--- src/rtl/enc_seq_prio_pkg.sv ---
`default_nettype none
// ============================================================================
//  Module   : enc_pkg
//  Purpose  : Shared types and helpers for the sequential priority encoder.
//             - state_e    : IDLE / EMIT controller states
//             - lsb_index  : index of the lowest set bit of a vector
//             - is_onehot  : true when exactly one bit of a vector is set
//  Revision : 1.0  initial release
// ============================================================================
package enc_pkg;

    // Widest request vector the helpers accept; callers zero-extend into it.
    localparam int MAX_N = 64;

    typedef enum logic [0:0] {
        IDLE = 1'b0,
        EMIT = 1'b1
    } state_e;

    // Scan from the top down so the last hit is the lowest set bit.
    // Returns 0 for an all-zero vector.
    function automatic int unsigned lsb_index(input logic [MAX_N-1:0] vec);
        int unsigned r;
        r = 0;
        for (int i = MAX_N - 1; i >= 0; i--) begin
            if (vec[i]) begin
                r = unsigned'(i);
            end
        end
        return r;
    endfunction

    // v & (v - 1) removes the lowest set bit; a one-hot vector becomes zero.
    function automatic logic is_onehot(input logic [MAX_N-1:0] vec);
        logic [MAX_N-1:0] one;
        one    = '0;
        one[0] = 1'b1;
        return (vec != '0) && ((vec & (vec - one)) == '0);
    endfunction

endpackage : enc_pkg
`default_nettype wire

--- src/rtl/enc_seq_prio_if.sv ---
`default_nettype none
// ============================================================================
//  Module   : enc_seq_prio_if
//  Purpose  : Request/index handshake bundle for enc_seq_prio.
//             in_valid/in_ready/in_req      : request vector channel
//             out_valid/out_ready/out_idx/out_last : index channel
//             zero_err                      : all-zero vector accepted pulse
//             master = producer/consumer side, slave = encoder side.
//  Revision : 1.0  initial release
// ============================================================================
interface enc_seq_prio_if #(
    parameter int N = 8,
    parameter int W = 3
);
    logic         in_valid;
    logic         in_ready;
    logic [N-1:0] in_req;
    logic         out_valid;
    logic         out_ready;
    logic [W-1:0] out_idx;
    logic         out_last;
    logic         zero_err;

    modport master (
        output in_valid,
        output in_req,
        output out_ready,
        input  in_ready,
        input  out_valid,
        input  out_idx,
        input  out_last,
        input  zero_err
    );

    modport slave (
        input  in_valid,
        input  in_req,
        input  out_ready,
        output in_ready,
        output out_valid,
        output out_idx,
        output out_last,
        output zero_err
    );
endinterface : enc_seq_prio_if
`default_nettype wire

--- src/rtl/enc_seq_prio_lsb_enc.sv ---
`default_nettype none
// ============================================================================
//  Module   : prio_lsb_enc
//  Purpose  : Combinational lowest-set-bit encoder.
//  Ports    : vec [N-1:0] in  - vector to encode
//             idx [W-1:0] out - index of the lowest set bit (0 if none)
//             any         out - at least one bit of vec is set
//  Revision : 1.0  initial release
// ============================================================================
module prio_lsb_enc
    import enc_pkg::*;
#(
    parameter int N = 8,
    parameter int W = 3
) (
    input  logic [N-1:0] vec,
    output logic [W-1:0] idx,
    output logic         any
);

    logic [MAX_N-1:0] w_vec_ext;

    always_comb begin
        w_vec_ext         = '0;
        w_vec_ext[N-1:0]  = vec;
        idx               = W'(lsb_index(w_vec_ext));
        any               = |vec;
    end

endmodule : prio_lsb_enc
`default_nettype wire

--- src/rtl/enc_seq_prio.sv ---
`default_nettype none
// ============================================================================
//  Module   : enc_seq_prio
//  Purpose  : Sequential N:log2(N) priority encoder. Takes a multi-hot request
//             vector and emits the index of every set bit, lowest first, one
//             index per output handshake.
//  Ports    : clk   in  - rising-edge clock
//             rst_n in  - asynchronous active-low reset
//             bus   slave modport of enc_seq_prio_if (request in, index out,
//                   zero_err pulse)
//  Revision : 1.0  initial release
// ============================================================================
module enc_seq_prio
    import enc_pkg::*;
#(
    parameter int N = 8,
    parameter int W = 3
) (
    input  logic          clk,
    input  logic          rst_n,
    enc_seq_prio_if.slave bus
);

    generate
        if (N < 2 || N > MAX_N || W != $clog2(N)) begin : g_param_err
            $error("enc_seq_prio: need 2 <= N <= MAX_N and W == clog2(N)");
        end
    endgenerate

    state_e         state_q, state_d;
    logic [N-1:0]   pend_q, pend_d;
    logic           zero_err_q, zero_err_d;

    logic [W-1:0]     w_idx;
    logic             w_any;
    logic             w_last;
    logic [N-1:0]     w_clr_mask;
    logic [MAX_N-1:0] w_pend_ext;

    prio_lsb_enc #(
        .N (N),
        .W (W)
    ) u_lsb_enc (
        .vec (pend_q),
        .idx (w_idx),
        .any (w_any)
    );

    always_comb begin
        w_pend_ext        = '0;
        w_pend_ext[N-1:0] = pend_q;
        w_last            = is_onehot(w_pend_ext);
        w_clr_mask        = '0;
        w_clr_mask[w_idx] = 1'b1;
    end

    // ------------------------------------------------------------------
    // State register
    // ------------------------------------------------------------------
    always_ff @(posedge clk or negedge rst_n) begin
        if (!rst_n) begin
            state_q    <= IDLE;
            pend_q     <= '0;
            zero_err_q <= 1'b0;
        end else begin
            state_q    <= state_d;
            pend_q     <= pend_d;
            zero_err_q <= zero_err_d;
        end
    end

    // ------------------------------------------------------------------
    // Next-state logic
    // ------------------------------------------------------------------
    always_comb begin
        state_d    = state_q;
        pend_d     = pend_q;
        zero_err_d = 1'b0;
        unique case (state_q)
            IDLE: begin
                if (bus.in_valid) begin
                    if (|bus.in_req) begin
                        pend_d  = bus.in_req;
                        state_d = EMIT;
                    end else begin
                        // Empty vector is consumed, only flagged.
                        zero_err_d = 1'b1;
                    end
                end
            end
            EMIT: begin
                if (bus.out_ready) begin
                    pend_d = pend_q & ~w_clr_mask;
                    if (w_last) begin
                        state_d = IDLE;
                    end
                end
                // Never sit in EMIT with nothing left to send.
                if (!w_any) begin
                    state_d = IDLE;
                end
            end
            default: state_d = IDLE;
        endcase
    end

    // ------------------------------------------------------------------
    // Outputs: derived from state and pend only, never from out_ready.
    // pend is zero outside EMIT, so out_idx reads 0 there.
    // ------------------------------------------------------------------
    always_comb begin
        bus.in_ready  = (state_q == IDLE);
        bus.out_valid = (state_q == EMIT);
        bus.out_idx   = w_idx;
        bus.out_last  = (state_q == EMIT) && w_last;
        bus.zero_err  = zero_err_q;
    end

endmodule : enc_seq_prio
`default_nettype wire
--- src/flat_wrapper.sv ---
// flat-port wrapper written by rule: the top's interface ports become plain ports
module enc_seq_prio_flat import enc_pkg::*;
#(
    parameter int N = 8,
    parameter int W = 3
)
  (clk, rst_n, bus_in_valid, bus_in_req, bus_out_ready, bus_in_ready, bus_out_valid, bus_out_idx, bus_out_last, bus_zero_err);
  enc_seq_prio_if #(.N(N), .W(W)) bus_i ();
  input  logic clk;
  input  logic rst_n;
  input wire logic [$bits(bus_i.in_valid)-1:0] bus_in_valid;
  input wire logic [$bits(bus_i.in_req)-1:0] bus_in_req;
  input wire logic [$bits(bus_i.out_ready)-1:0] bus_out_ready;
  output wire logic [$bits(bus_i.in_ready)-1:0] bus_in_ready;
  output wire logic [$bits(bus_i.out_valid)-1:0] bus_out_valid;
  output wire logic [$bits(bus_i.out_idx)-1:0] bus_out_idx;
  output wire logic [$bits(bus_i.out_last)-1:0] bus_out_last;
  output wire logic [$bits(bus_i.zero_err)-1:0] bus_zero_err;
  assign bus_i.in_valid = bus_in_valid;
  assign bus_i.in_req = bus_in_req;
  assign bus_i.out_ready = bus_out_ready;
  assign bus_in_ready = bus_i.in_ready;
  assign bus_out_valid = bus_i.out_valid;
  assign bus_out_idx = bus_i.out_idx;
  assign bus_out_last = bus_i.out_last;
  assign bus_zero_err = bus_i.zero_err;
  enc_seq_prio #(.N(N), .W(W)) u_core (.clk(clk), .rst_n(rst_n), .bus(bus_i));
endmodule
--- config.mk ---
export PLATFORM = asap7
export DESIGN_NAME = enc_seq_prio_flat
export DESIGN_NICKNAME = d
export VERILOG_FILES = /design/src/rtl/enc_seq_prio_pkg.sv /design/src/rtl/enc_seq_prio_if.sv /design/src/rtl/enc_seq_prio_lsb_enc.sv /design/src/rtl/enc_seq_prio.sv /design/src/flat_wrapper.sv
export SDC_FILE = /design/constraint.sdc
export NUM_CORES = 1
export LEC_CHECK = 0
export BUFFER_PORTS_ARGS = -buffer_cell BUFx2_ASAP7_75t_R
export CAP_MARGIN = 20
export CORE_AREA = 1.2 1.2 5.6 5.8
export CORNER = WC
export DETAILED_ROUTE_END_ITERATION = 6
export DIE_AREA = 0 0 6.8 7
export PLACE_DENSITY = 0.81
export SLEW_MARGIN = 20
export SYNTH_ARGS = -nofsm -noshare
export SYNTH_HDL_FRONTEND = slang
export SYNTH_SLANG_ARGS = --single-unit
--- constraint.sdc ---
# times in ps, capacitances in fF
create_clock -name clk -period 1110 [get_ports clk]
set_input_delay 166.5 -clock clk [delete_from_list [all_inputs] [get_ports clk]]
set_output_delay 166.5 -clock clk [all_outputs]
set_load 1 [all_outputs]
Word level (Yosys, flattened, before mapping)
Cells that the tools add are included.
{ "word_totals": {"out_inout_bits": 7, "register_bits": 10, "word_cells": 44, "in_bits": 12} }
{ "classes": {"magnitude_cmp": 2, "reduce_logical": 8, "n_eq_ne": 3, "n_addsub": 1, "n_mux": 23, "bitwise": 4} }
{ "op_table": {"columns": ["operator", "n"], "rows": [
  ["$and 8x64->64", 1],
  ["$logic_not 64->1", 1],
  ["$mux 3", 8],
  ["$mux 8", 3],
  ["$pmux 8 s2", 1],
  ["$reduce_or 8->1", 2],
  ["$mux 1", 9],
  ["$sub 8x1->9 const B", 1],
  ["$and 8x8->8", 1],
  ["$not 8->8", 1],
  ["$reduce_bool 8->1", 1],
  ["$lt 3x4->1 const B", 1],
  ["$ne 2x2->1 const B", 2],
  ["$demux 1 s3", 1],
  ["$ge 3x1->1 const B", 1],
  ["$logic_and 1x1->1", 3],
  ["$reduce_and 3->1", 1],
  ["$ne 2x1->1 const B", 1],
  ["$pmux 1 s2", 1],
  ["$not 1->1", 1]
]} }

Longest topological paths before layout
Gate-level depths: netlist of the first run.
{ "depth": {"ltp_word": 16, "ltp_mapped": 8, "mapped_depth_nobuf": 5} }

Cells and area by module
Synthesis of the first run repeated with hierarchy kept, for this count alone.
{ "unflattened": {"cells_unflattened": 99, "area_unflattened_um2": 11.577} }
{ "by_module_without_submodules": {"columns": ["module", "seq_area_each_um2", "n_inst", "area_per_inst_um2", "cells_each"], "rows": [
  ["enc_seq_prio", 3.791, 1, 10.148, 82],
  ["prio_lsb_enc", 0.000, 1, 1.429, 17]
]} }

Worst setup path after synthesis of the first run
No wires, ideal clock.
{ "synth_timing": {"path_type": "register -> output", "startpoint": "register u_core.pend_q[2]", "endpoint": "output bus_out_last", "t_required_ps": 943.5, "arrival_ps": 352.4, "n_path_buf": 0, "path_stages_with_launch": 6, "setup_slack_ps": 591.1, "cell_sequence": "DFFASRHQNx1 > AND4x1 > AND3x1 > AO21x1 > AND2x2 > AND3x1"} }
{ "synth_between": {"elab_chain_len": 5, "elab_cells_between_ends": 6, "classes_between": "add/sub (1); bitwise (1); reduce/logical (4)"} }
{ "synth_rtl": {"columns": ["item", "line_no", "rtl"], "rows": [
  ["start: declaration", "enc_seq_prio.sv:31", "logic [N-1:0] pend_q, pend_d;"],
  ["start signal: assignment", "enc_seq_prio.sv:67", "pend_q <= pend_d;"],
  ["$sub 8x1->9", "enc_seq_prio_pkg.sv:38", "return (vec != '0) && ((vec & (vec - one)) == '0);"],
  ["$and 8x64->64", "enc_seq_prio_pkg.sv:38", null],
  ["$logic_not 64->1", "enc_seq_prio_pkg.sv:38", null],
  ["$logic_and 1x1->1 *", "enc_seq_prio_pkg.sv:38", null],
  ["$logic_and 1x1->1 *", "enc_seq_prio.sv:115", "bus.out_last = (state_q == EMIT) && w_last;"],
  ["end: declaration", "flat_wrapper.sv:17", "output wire logic [$bits(bus_i.out_last)-1:0] bus_out_last;"]
]} }
Mark *: on every way between the ends. The rest lies on a longest branch, timed or not.

Worst setup path after layout of the first run
{ "layout_timing": {"startpoint": "register u_core.pend_q[0]", "endpoint": "output bus_out_last"} }
The elaborated chain is that of the path after synthesis.

==> flow_summary.rst, run 1 <==
.. list-table::
   :header-rows: 1

   * - Metric
     - Value
   * - FF+latch area
     - around 3.8 sq um
   * - Wire length the detailed router placed on M2
     - between 60 and 70 um
   * - Fin area
     - 12.4 sq um
   * - Worst slew margin
     - 47.7%
   * - Post-cts gate resize count
     - 0
   * - Final count of negative-setup-slack endpoints
     - 0
   * - Most frequent standard cell in the layout excluding fill and tap cells
     - BUFx2
   * - # DRC
     - 0
   * - Root cell of the clock tree
     - BUFx2
   * - Worst EP required
     - ~940 ps
   * - Cell type contributing the most total cell area after synthesis
     - DFFASRHQNx1
   * - Total routing resource utilization after global routing
     - between 5 and 6%
   * - Clock Tree Buf Depth
     - 2
   * - M4 wire length
     - 21 um
   * - Area share of xor/xnor cells in the synthesized design
     - 0%
   * - Clock sink total
     - 10
   * - Leading cell types in the layout, fill and taps excluded
     - 21 x BUFx2, 12 x AO21x1, 10 x DFFASRHQNx1, 10 x TIEHIx1, 9 x INVx1
   * - Number of nets with antenna violations after detailed routing
     - 0
   * - Critical Path Source Type
     - flop
   * - Area share of the largest cell type after synthesis
     - 36.7%
   * - Count of vias placed by the detailed router
     - 849
   * - Count of port buffers added during placement
     - 18
   * - Worst clock skew
     - 3.19 ps
   * - Maximum level of the CTS H-tree
     - 1
   * - Chip width
     - 6.80 um
   * - M3 usage in global routing
     - 11.3%
   * - Number of failing hold endpoints at the final stage
     - 0
   * - Arrival time at the worst endpoint
     - 481 ps
   * - Largest family of logic cells by synthesized area
     - compound AO/OA/AOI/OAI gates
   * - Sequential area share after synthesis
     - a little under two fifths
   * - Placed wire-length estimate after detailed placement
     - around 160 um
   * - Number of maximum-capacitance violations
     - 0
   * - Final period util
     - 58.4%
   * - Global-route wire length before repair
     - about 340 um
   * - GR Overflow Total
     - 0
   * - Peak supply drop
     - 1.70 mV
   * - M2 track utilization from global routing
     - 11.0%
   * - Clock latency reported for the late side of the worst-skew pair
     - 57 ps
   * - CTS Buf Count
     - 3
   * - Pwr/cell area
     - 5050 nW/um^2
   * - # nets final
     - 115
   * - Number of ports placed on the die boundary
     - 19
   * - Hold-fix buffers at CTS
     - 0
   * - Routed length on M3
     - about 100 um
   * - Area post-placement
     - 12.2 sq um
   * - Die span in y
     - 7 um
   * - DP Worst Slack
     - between 500 and 600 ps
   * - Synthesized cell area
     - 10.3 sq um
   * - Kind of capture point of the worst setup path
     - output port
   * - Yosys Warn Count
     - 1
   * - Total die area
     - 47.6 sq um
   * - Setup Fix Bufs, Post-CTS
     - 0
   * - Clock period minus final worst setup slack
     - 648 ps
   * - Post-route worst setup slack
     - 462 ps
   * - Avg WL per Cell
     - 1.53 um
   * - Share of the synthesized area in compound gates (AO/OA/AOI/OAI)
     - 35.3%
   * - Run status
     - complete, no violations
   * - Via count of the first global-routing pass
     - roughly 800
   * - Most heavily used metal layer in global routing
     - M3
   * - Simple-Gate Fraction of Synth Area
     - 14.3%
   * - Setup repair after global routing missed its margin
     - false
   * - Adder and majority cell fraction of the synthesized area
     - 1.27%
   * - Unique masters post-synth
     - 24
   * - TNS Setup
     - 0 ps
   * - Number of inserted filler cells in the final layout
     - around 120
   * - Max-slew violation total from the final report
     - 0
   * - Largest net degree at the start of global routing
     - 14
   * - Starting Density
     - between 50% and 60%
   * - Cell count after synthesis
     - approximately 80
   * - Class of the most critical hold timing path
     - input pin to async pin
   * - Area growth syn-to-layout
     - 20.2%
   * - Flip-flop and latch count after synthesis
     - 10
   * - Cell types occupying the most area after synthesis
     - DFFASRHQNx1 37%, AO21x1 10%, OAI21x1 7.9%
   * - TritonCTS clock tree
     - built
   * - Total Wirelength
     - 203 um
   * - Maximum frequency from static timing analysis
     - about 1500 MHz
   * - DRT Pass-1 Iters
     - 2
   * - Area of the core
     - 18.7 sq um
   * - M4 Use GR
     - under 10%
   * - Clock transition at path regs
     - 29 ps
   * - Slew at the pin with the worst max-slew slack
     - between 150 and 200 ps
   * - Count of inserted antenna diode cells
     - 0
   * - Post-layout power
     - 62.6 uW
   * - Site Rows
     - 16
   * - Multi-input combinational cell area
     - 5.25 sq um
   * - Ratio of cells with drive above 1 in the final layout
     - roughly a third
   * - DR vias/cell
     - 6.38
   * - Mean area per synthesized cell
     - 0.131 sq um
   * - First-iteration detailed-routing DRC count
     - 6
   * - Critical path peak fanout
     - 9
   * - Final Wtd Congestion
     - 0.469
   * - Setup CP Type
     - flop to output port
   * - Leakage power total
     - 0.105 uW
-- final timing paths --
check | slack (ps) | to | start | depth (start not counted)
max in group asynchronous | 980 | u_core.pend_q[5] | rst_n | 1
worst min register to register | 134 | u_core.pend_q[7] | u_core.pend_q[7] | 2
worst max-delay path | 462 | bus_out_last | u_core.pend_q[0] | 6
min in group clk | 134 | u_core.pend_q[7] | u_core.pend_q[7] | 2
worst max register to register | 649 | u_core.pend_q[1] | u_core.bus.out_valid | 4
worst min-delay path | 107 | u_core.pend_q[1] | rst_n | 1
-- cell type report --
class,instances,share of cell area (%)
clock buffer,3,1.76
inverter,10,3.76
multi-input combinational,50,42.3
sequential,10,30.6
tap,32,7.52
tie,10,3.53
timing repair buffer,18,10.6
-- synthesized netlist by cell type, drive strengths merged --
cell       count
AO21          12
DFFASRHQN     10
INV           10
BUF            8
OAI21          7
AND3           6
AO22           5
AOI21          4
NAND2          3
AND2           2
AND4           2
OA211          2
OR4            2
AO32           1
MAJ            1
NOR2           1
OA21           1
OA22           1
TIEHI          1
-- cell families after synthesis --
family | count (synthesis)
flops | 10
buf+inv | 18
fa+ha+maj | 1
simple gates | 16
other cells | 1
compound gates | 33
-- critical path, cell delays in order, from the launching register on --
cell and delay [ps]:
DFFASRHQNx1 131, AND4x1 87, AND3x1 69, AO21x1 39, AND2x2 31, AND3x1 36, BUFx2 29
-- flip-flops by register name (all words and copies together) (netlist names) --
| register | flops |
|---|---|
| u_core.bus.out_valid | 1 |
| u_core.pend_q | 8 |
| u_core.bus.zero_err | 1 |
-- per-layer routing --
layer	part of all wire, %	up-vias
M7	0	-
M6	0	0
M5	6.9	0
M4	10	19
M3	51	69
M2	31	451
M1	-	310
-- power by group --
part | switching (uW) | internal [uW] | leakage [uW]
logic | 16.3 | 20.6 | 0.0796
registers | 7.95 | 12.7 | 0.0221
clock network | 2.70 | 2.16 | 0.00283
total | 27.0 | 35.5 | 0.105
-- stage by stage --
stage / utilization, % / std cells / hold WS (ps)
2_1_floorplan: - / 88 / 121
3_3_place_gp: 65.3 / 130 / 130
6_report: 66.5 / 133 / 107
3_5_place_dp: 65.3 / 130 / 133
5_1_grt: 66.5 / 133 / 105
4_1_cts: 66.5 / 133 / 108
No activity file was read; power rests on OpenSTA's default activity.
==> inputs of run 2 (changes only) <==
- CORE_AREA: 1.2 1.2 5.6 5.8 -> 1.2 1.2 5.8 6
- DIE_AREA: 0 0 6.8 7 -> 0 0 7 7.2
- PLACE_DENSITY: 0.81 -> 0.75
- clock period: 1110 -> 670 ps (I/O delays scaled with it)
==> run 2 against run 1 <==
Against the previous run:
- combinational power up 72%
- global-route usage down 0.36 points
- clock power rose to 2.5 times the previous value
- clock skew grew 0.45 ps
- worst hold slack worse by 68 ps
- wire length decreased by 2.0%
- final area grew 2.5%
- utilization shrank 5.4 points
- first-iteration DRC count grew to 2.5 times the previous value
- sequential share of layout area fell by 0.74 points
- sequential power increased by 53%
- power grew 72%
- critical endpoint unchanged
- highest routed layer unchanged
==> flow_summary.rst, run 2 (synthesized netlist as in run 1, its figures left out) <==
.. list-table::
   :header-rows: 1

   * - Metric
     - Value
   * - Clock Tree Buf Depth
     - 2 (unchanged)
   * - Most frequent standard cell in the layout excluding fill and tap cells
     - BUFx2
   * - Site Rows
     - 17 (+1)
   * - Clock latency reported for the late side of the worst-skew pair
     - 58 ps (about the same)
   * - Number of stages on the worst setup path
     - 6 (unchanged)
   * - Leakage power total
     - 0.109 uW (+4.2%)
   * - Kind of capture point of the worst setup path
     - output port
   * - Area of the core
     - 20.8 sq um (+12%)
   * - Hold-fix buffers at CTS
     - 0 (unchanged)
   * - Leading cell types in the layout, fill and taps excluded
     - 22 x BUFx2, 12 x AO21x1, 10 x DFFASRHQNx1, 10 x TIEHIx1, 9 x INVx1
   * - Final count of negative-setup-slack endpoints
     - 0 (unchanged)
   * - Slowest stage delay, CP
     - 132 ps (about the same)
   * - Total Wirelength
     - 199 um (-2.0%)
   * - Worst path cell trace
     - AND4x1 > AND3x1 > AO21x1 > AND2x2 > AND3x1 > BUFx2
   * - Number of nets with antenna violations after detailed routing
     - 0 (unchanged)
   * - Number of maximum-capacitance violations
     - 0 (unchanged)
   * - Critical Path Source Type
     - flop
   * - Peak supply drop
     - 2.51 mV (+48%)
   * - Kind of cell with the highest combined delay on the critical path
     - simple AND/OR/NAND/NOR gates
   * - Pwr/cell area
     - 8490 nW/um^2 (+68%)
   * - Routed length on M3
     - 95 um (-8.7%)
   * - Maximum frequency from static timing analysis
     - 1730 MHz
   * - Total instance count after detailed placement
     - 133 (+2.3%)
   * - Total die area
     - 50.4 sq um (+5.9%)
   * - Count of port buffers added during placement
     - 18 (unchanged)
   * - Placed wire-length estimate after detailed placement
     - 153 um (-6.4%)
   * - Largest net degree at the start of global routing
     - 13 (-1)
   * - Global-route wire length before repair
     - 347 um (+1.5%)
   * - Slew at the pin with the worst max-slew slack
     - 165 ps (-2.57 ps)
   * - Wire length the detailed router placed on M2
     - 70 um (+13%)
   * - Die span in y
     - 7.20 um (+2.9%)
   * - Setup Fix Bufs, Post-CTS
     - 0 (unchanged)
   * - Count of inserted antenna diode cells
     - 0 (unchanged)
   * - # DRC
     - 0 (unchanged)
   * - Depth of the worst register-to-register path
     - 5 (+1)
   * - Post-cts gate resize count
     - 0 (unchanged)
   * - Via count of the first global-routing pass
     - 788 (-2.4%)
   * - Register bank with the most flops
     - u_core.pend_q
   * - First-iteration detailed-routing DRC count
     - 15 (+9)
   * - # nets final
     - 116 (+0.87%)
   * - Clock sink total
     - 10 (unchanged)
   * - GR Overflow Total
     - 0 (unchanged)
   * - DR vias/cell
     - 6.08 (-4.7%)
   * - Final period util
     - between 80% and 90%
   * - Worst clock skew
     - 3.65 ps (+0.452 ps)
   * - Worst slew margin
     - 48.5% (+0.80 points)
   * - Max-slew violation total from the final report
     - 0 (unchanged)
   * - Run status
     - complete, no violations
   * - Ratio of cells with drive above 1 in the final layout
     - 35.0% (+1.3 points)
   * - M4 wire length
     - 19 um (-9.5%)
   * - Final Hold Slack
     - 38.9 ps (-68.3 ps)
   * - Class of the most critical hold timing path
     - input pin to async pin
   * - Arrival time at the worst endpoint
     - 477 ps (-4 ps)
   * - DRT Pass-1 Iters
     - 2 (unchanged)
   * - Critical Path Slowest Stage Cell
     - DFFASRHQNx1
   * - Setup repair after global routing missed its margin
     - false
   * - Area growth syn-to-layout
     - 23.2%
   * - CTS Buf Count
     - 3 (unchanged)
   * - Worst EP required
     - 570 ps (-374 ps)
   * - Number of ports placed on the die boundary
     - 19 (unchanged)
   * - Source of the worst register-to-register timing path
     - u_core.pend_q[0]
   * - Number of inserted filler cells in the final layout
     - 111 (-5.1%)
   * - Post-route worst setup slack
     - 92.6 ps (-370 ps)
   * - Setup CP Type
     - flop to output port
   * - DP Worst Slack
     - 164 ps (-370 ps)
   * - Sum of buffers and inverters on the critical path
     - 1 (unchanged)
   * - Clock period minus final worst setup slack
     - between 500 and 600 ps
   * - Crit path launch
     - u_core.pend_q[0]
   * - Number of failing hold endpoints at the final stage
     - 0 (unchanged)
   * - Number of standard cells in the layout, taps in and fillers out
     - 137 (+3.0%)
   * - TNS Setup
     - 0 ps (unchanged)
   * - Avg WL per Cell
     - 1.45 um (-4.8%)
   * - Fin area
     - 12.7 sq um (+2.5%)
   * - Clock transition at path regs
     - 32 ps (+3 ps)
   * - Area post-placement
     - 12.3 sq um (+1.1%)
   * - Largest register FFs
     - 8 (unchanged)
   * - Maximum level of the CTS H-tree
     - 1 (unchanged)
   * - Final Wtd Congestion
     - 0.478 (+1.9%)
   * - Starting Density
     - 49.6% (-5.7 points)
   * - Worst path most repeated cell
     - AND3x1
   * - Count of vias placed by the detailed router
     - 833 (-1.9%)
   * - Root cell of the clock tree
     - BUFx2
   * - Critical path peak fanout
     - 9 (unchanged)
   * - Total routing resource utilization after global routing
     - 5.34% (-0.36 points)
   * - TritonCTS clock tree
     - built
   * - Chip width
     - 7 um (+2.9%)
-- run 2: cell count changes in the layout (fill, tap and decap cells not counted) --
cell	change
BUFx8	+1
BUFx2	+1
-- run 2: cell type report --
class | instances | area (sq um) | area share [%]
well taps | 34 | 0.991 | 7.80
flip-flops and latches | 10 | 3.79 | 29.8
inverters | 10 | 0.467 | 3.67
repair buffers | 19 | 1.39 | 10.9
clock buffers | 4 | 0.394 | 3.10
multi-input cells | 50 | 5.25 | 41.3
tie cells | 10 | 0.437 | 3.44
-- run 2: where the power goes --
group / internal, uW / total, uW / switching [uW] / leakage, uW
Sequential: 21.1 / 31.6 / 10.5 / 0.0221
Clock: 7.47 / 12.4 / 4.97 / 0.00613
Combinational: 34.5 / 63.8 / 29.3 / 0.0807
Total: 63.0 / 108 / 44.8 / 0.109
-- run 2: stage by stage --
stage | power [uW] | util [%]
2_1_floorplan | 88.4 | -
3_3_place_gp | 95.5 | 59.2
3_5_place_dp | 95.7 | 59.2
4_1_cts | 108 | 61.1
5_1_grt | 113 | 61.1
6_report | 108 | 61.1
-- run 2: worst reg2reg max path, stage delays in order (launching register included) --
cell and delay (ps):
DFFASRHQNx1 132, AND4x1 85, AND3x1 69, AO21x1 39
AND4x1 49, OAI21x1 17
-- run 2: metal layers --
metal	vias up	share of wire [%]	track usage, %
M1	313	-	-
M2	443	35	11.5
M3	60	48	10.2
M4	17	9.5	1.64
M5	0	7.0	2.94
M6	0	0	0
M7	-	0	0
-- run 2: final timing paths --
kind | to | slack, ps
worst min register to register | u_core.pend_q[7] | 129
max in group asynchronous | u_core.pend_q[7] | 609
worst max-delay path | bus_out_last | 93
worst min-delay path | u_core.pend_q[3] | 39
min in group clk | u_core.bus.zero_err | 67
worst max register to register | u_core.bus.out_valid | 275
==> inputs of run 3 (changes only) <==
--- a/config.mk
+++ b/config.mk
@@ -12,5 +12,5 @@
 export DETAILED_ROUTE_END_ITERATION = 6
 export DIE_AREA = 0 0 7 7.2
-export PLACE_DENSITY = 0.75
+export PLACE_DENSITY_LB_ADDON = 0.1
 export SLEW_MARGIN = 20
 export SYNTH_ARGS = -nofsm -noshare
==> constraint.sdc (replaced) <==
# times in ps, capacitances in fF
create_clock -name clk -period 670 [get_ports clk]
set_input_delay 100.5 -clock clk [delete_from_list [all_inputs] [get_ports clk]]
set_output_delay 100.5 -clock clk [all_outputs]
set_load 5 [all_outputs]
==> run 3 against run 2 <==
Against the previous run:
- clock-buffer cell count unchanged
- clock power hardly changed
- critical path depth stayed put
- sequential power hardly changed
- non-clock buffer count did not move
- worst setup slack worse by 18 ps
- worst hold slack got worse by 2.0 ps
- final area stayed put
- maximum frequency shrank 3.0%
- critical path type unchanged
==> flow_summary.rst, run 3 (synthesized netlist as in run 1, its figures left out) <==
.. list-table::
   :header-rows: 1

   * - Metric
     - Value
   * - Number of inserted filler cells in the final layout
     - 129 (+16%)
   * - Critical Path Source Type
     - flop
   * - Number of maximum-capacitance violations
     - 0 (unchanged)
   * - Area of the core
     - 20.8 sq um (unchanged)
   * - M3 usage in global routing
     - 10.6% (+0.45 points)
   * - Total die area
     - 50.4 sq um (unchanged)
   * - Critical path peak fanout
     - 9 (unchanged)
   * - Final Wtd Congestion
     - 0.517 (+8.1%)
   * - Root cell of the clock tree
     - BUFx2
   * - Leakage power total
     - 0.109 uW (unchanged)
   * - Area growth syn-to-layout
     - 23.2% (unchanged)
   * - Number of nets with antenna violations after detailed routing
     - 0 (unchanged)
   * - Count of inserted antenna diode cells
     - 0 (unchanged)
   * - Avg WL per Cell
     - 1.50 um (+3.5%)
   * - TritonCTS clock tree
     - built
   * - Most heavily used metal layer in global routing
     - M2
   * - Maximum level of the CTS H-tree
     - 1 (unchanged)
   * - Number of standard cells in the layout, taps in and fillers out
     - 137 (unchanged)
   * - Worst slew margin
     - 49.2% (+0.71 points)
   * - TNS Setup
     - 0 ps (unchanged)
   * - Arrival time at the worst endpoint
     - 494 ps (+18 ps)
   * - Global-route wire length before repair
     - 344 um (-0.86%)
   * - DP Worst Slack
     - 151 ps (-13.2 ps)
   * - Number of ports placed on the die boundary
     - 19 (unchanged)
   * - Register bank with the most flops
     - u_core.pend_q
   * - Class of the most critical hold timing path
     - input pin to async pin
   * - Number of failing hold endpoints at the final stage
     - 0 (unchanged)
   * - Max-slew violation total from the final report
     - 0 (unchanged)
   * - Post-cts gate resize count
     - 0 (unchanged)
   * - Worst EP required
     - 570 ps (about the same)
   * - Kind of capture point of the worst setup path
     - output port
   * - Setup repair after global routing missed its margin
     - false
   * - Setup CP Type
     - flop to output port
   * - # DRC
     - 0 (unchanged)
   * - Clock transition at path regs
     - 34 ps (+2 ps)
   * - # nets final
     - 116 (unchanged)
   * - Most frequent standard cell in the layout excluding fill and tap cells
     - BUFx2
   * - Total instance count after detailed placement
     - 133 (unchanged)
   * - Total Wirelength
     - 206 um (+3.5%)
   * - Maximum frequency from static timing analysis
     - 1680 MHz (-3.0%)
   * - DR vias/cell
     - 5.73 (-5.8%)
   * - Run status
     - complete, no violations
   * - Hold-fix buffers at CTS
     - 0 (unchanged)
   * - Via count of the first global-routing pass
     - 793 (+0.63%)
   * - Largest net degree at the start of global routing
     - 13 (unchanged)
   * - Pwr/cell area
     - 9290 nW/um^2 (+9.5%)
   * - Reg2reg setup slack
     - 276 ps (about the same)
   * - Largest register FFs
     - 8 (unchanged)
   * - Count of vias placed by the detailed router
     - 785 (-5.8%)
   * - Worst clock skew
     - 5.17 ps (+1.52 ps)
   * - Setup Fix Bufs, Post-CTS
     - 0 (unchanged)
   * - Clock Tree Buf Depth
     - 2 (unchanged)
   * - Slew at the pin with the worst max-slew slack
     - 162 ps (-2.27 ps)
   * - Total routing resource utilization after global routing
     - 5.56% (+0.22 points)
   * - Area post-placement
     - 12.3 sq um (unchanged)
   * - DRT Pass-1 Iters
     - 2 (unchanged)
   * - M2 track utilization from global routing
     - 11.5% (+0.017 points)
   * - M4 Use GR
     - 1.97% (+0.33 points)
   * - Leading cell types in the layout, fill and taps excluded
     - 22 x BUFx2, 12 x AO21x1, 10 x DFFASRHQNx1, 10 x TIEHIx1, 9 x INVx1
   * - Die span in y
     - 7.20 um (unchanged)
   * - GR Overflow Total
     - 0 (unchanged)
   * - CTS Buf Count
     - 3 (unchanged)
   * - Chip width
     - 7 um (unchanged)
   * - Count of port buffers added during placement
     - 18 (unchanged)
   * - Clock sink total
     - 10 (unchanged)
   * - First-iteration detailed-routing DRC count
     - 11 (-4)
   * - Clock latency reported for the late side of the worst-skew pair
     - 60 ps (about the same)
   * - Ratio of cells with drive above 1 in the final layout
     - 35.0% (unchanged)
   * - Fin area
     - 12.7 sq um (unchanged)
   * - Placed wire-length estimate after detailed placement
     - 160 um (+4.8%)
   * - Clock period minus final worst setup slack
     - 595 ps (+17.6 ps)
   * - Final count of negative-setup-slack endpoints
     - 0 (unchanged)
   * - Peak supply drop
     - 2.89 mV (+15%)
   * - Post-layout power
     - 118 uW (+9.5%)
   * - Site Rows
     - 17 (unchanged)
   * - Final period util
     - 88.8% (+2.6 points)
   * - Starting Density
     - 49.6% (unchanged)
   * - Post-route worst setup slack
     - 75.0 ps (-17.6 ps)
==> run 3: critical path: stages, from the launching register on <==
cell         delay (ps)
DFFASRHQNx1         133
AND4x1               86
AND3x1               68
AO21x1               38
AND2x2               30
AND3x1               35
BUFx2                42
==> run 3: layer usage <==
metal | share of wire [%] | wire length (um) | up-vias
M4 | 5.8 | 12 | 13
M6 | 0 | 0 | 0
M1 | - | - | 313
M2 | 41 | 84 | 428
M5 | 6.3 | 13 | 0
M3 | 47 | 96 | 31
M7 | 0 | 0 | -
==> run 3: cell type report <==
type,instances,area [sq um],share of cell area [%]
inverter,10,0.467,3.67
tap,34,0.991,7.80
clock buffer,4,0.394,3.10
sequential,10,3.79,29.8
tie,10,0.437,3.44
multi-input combinational,50,5.25,41.3
timing repair buffer,19,1.39,10.9
==> run 3: path summary, 6_finish.rpt <==
kind	start	to	cells after the start
min in group clk	bus_in_valid	u_core.bus.zero_err	2
setup / recovery	u_core.pend_q[0]	bus_out_last	6
hold reg to reg	u_core.pend_q[7]	u_core.pend_q[7]	2
hold / removal	rst_n	u_core.pend_q[1]	1
max in group asynchronous	rst_n	u_core.pend_q[5]	1
setup reg to reg	u_core.pend_q[0]	u_core.bus.out_valid	5
==> run 3: power breakdown <==
part           total (uW)  internal, uW  switching, uW
registers            31.6          21.1           10.5
logic                74.0          34.7           39.2
clock network        12.5          7.47           5.04
total                 118          63.2           54.8
==> run 3: through the flow <==
stage | hold slack (ps) | util [%]
2_1_floorplan | 72.3 | -
3_3_place_gp | 109 | 59.2
3_5_place_dp | 110 | 59.2
4_1_cts | 36.9 | 61.1
5_1_grt | 34.6 | 61.1
6_report | 36.9 | 61.1
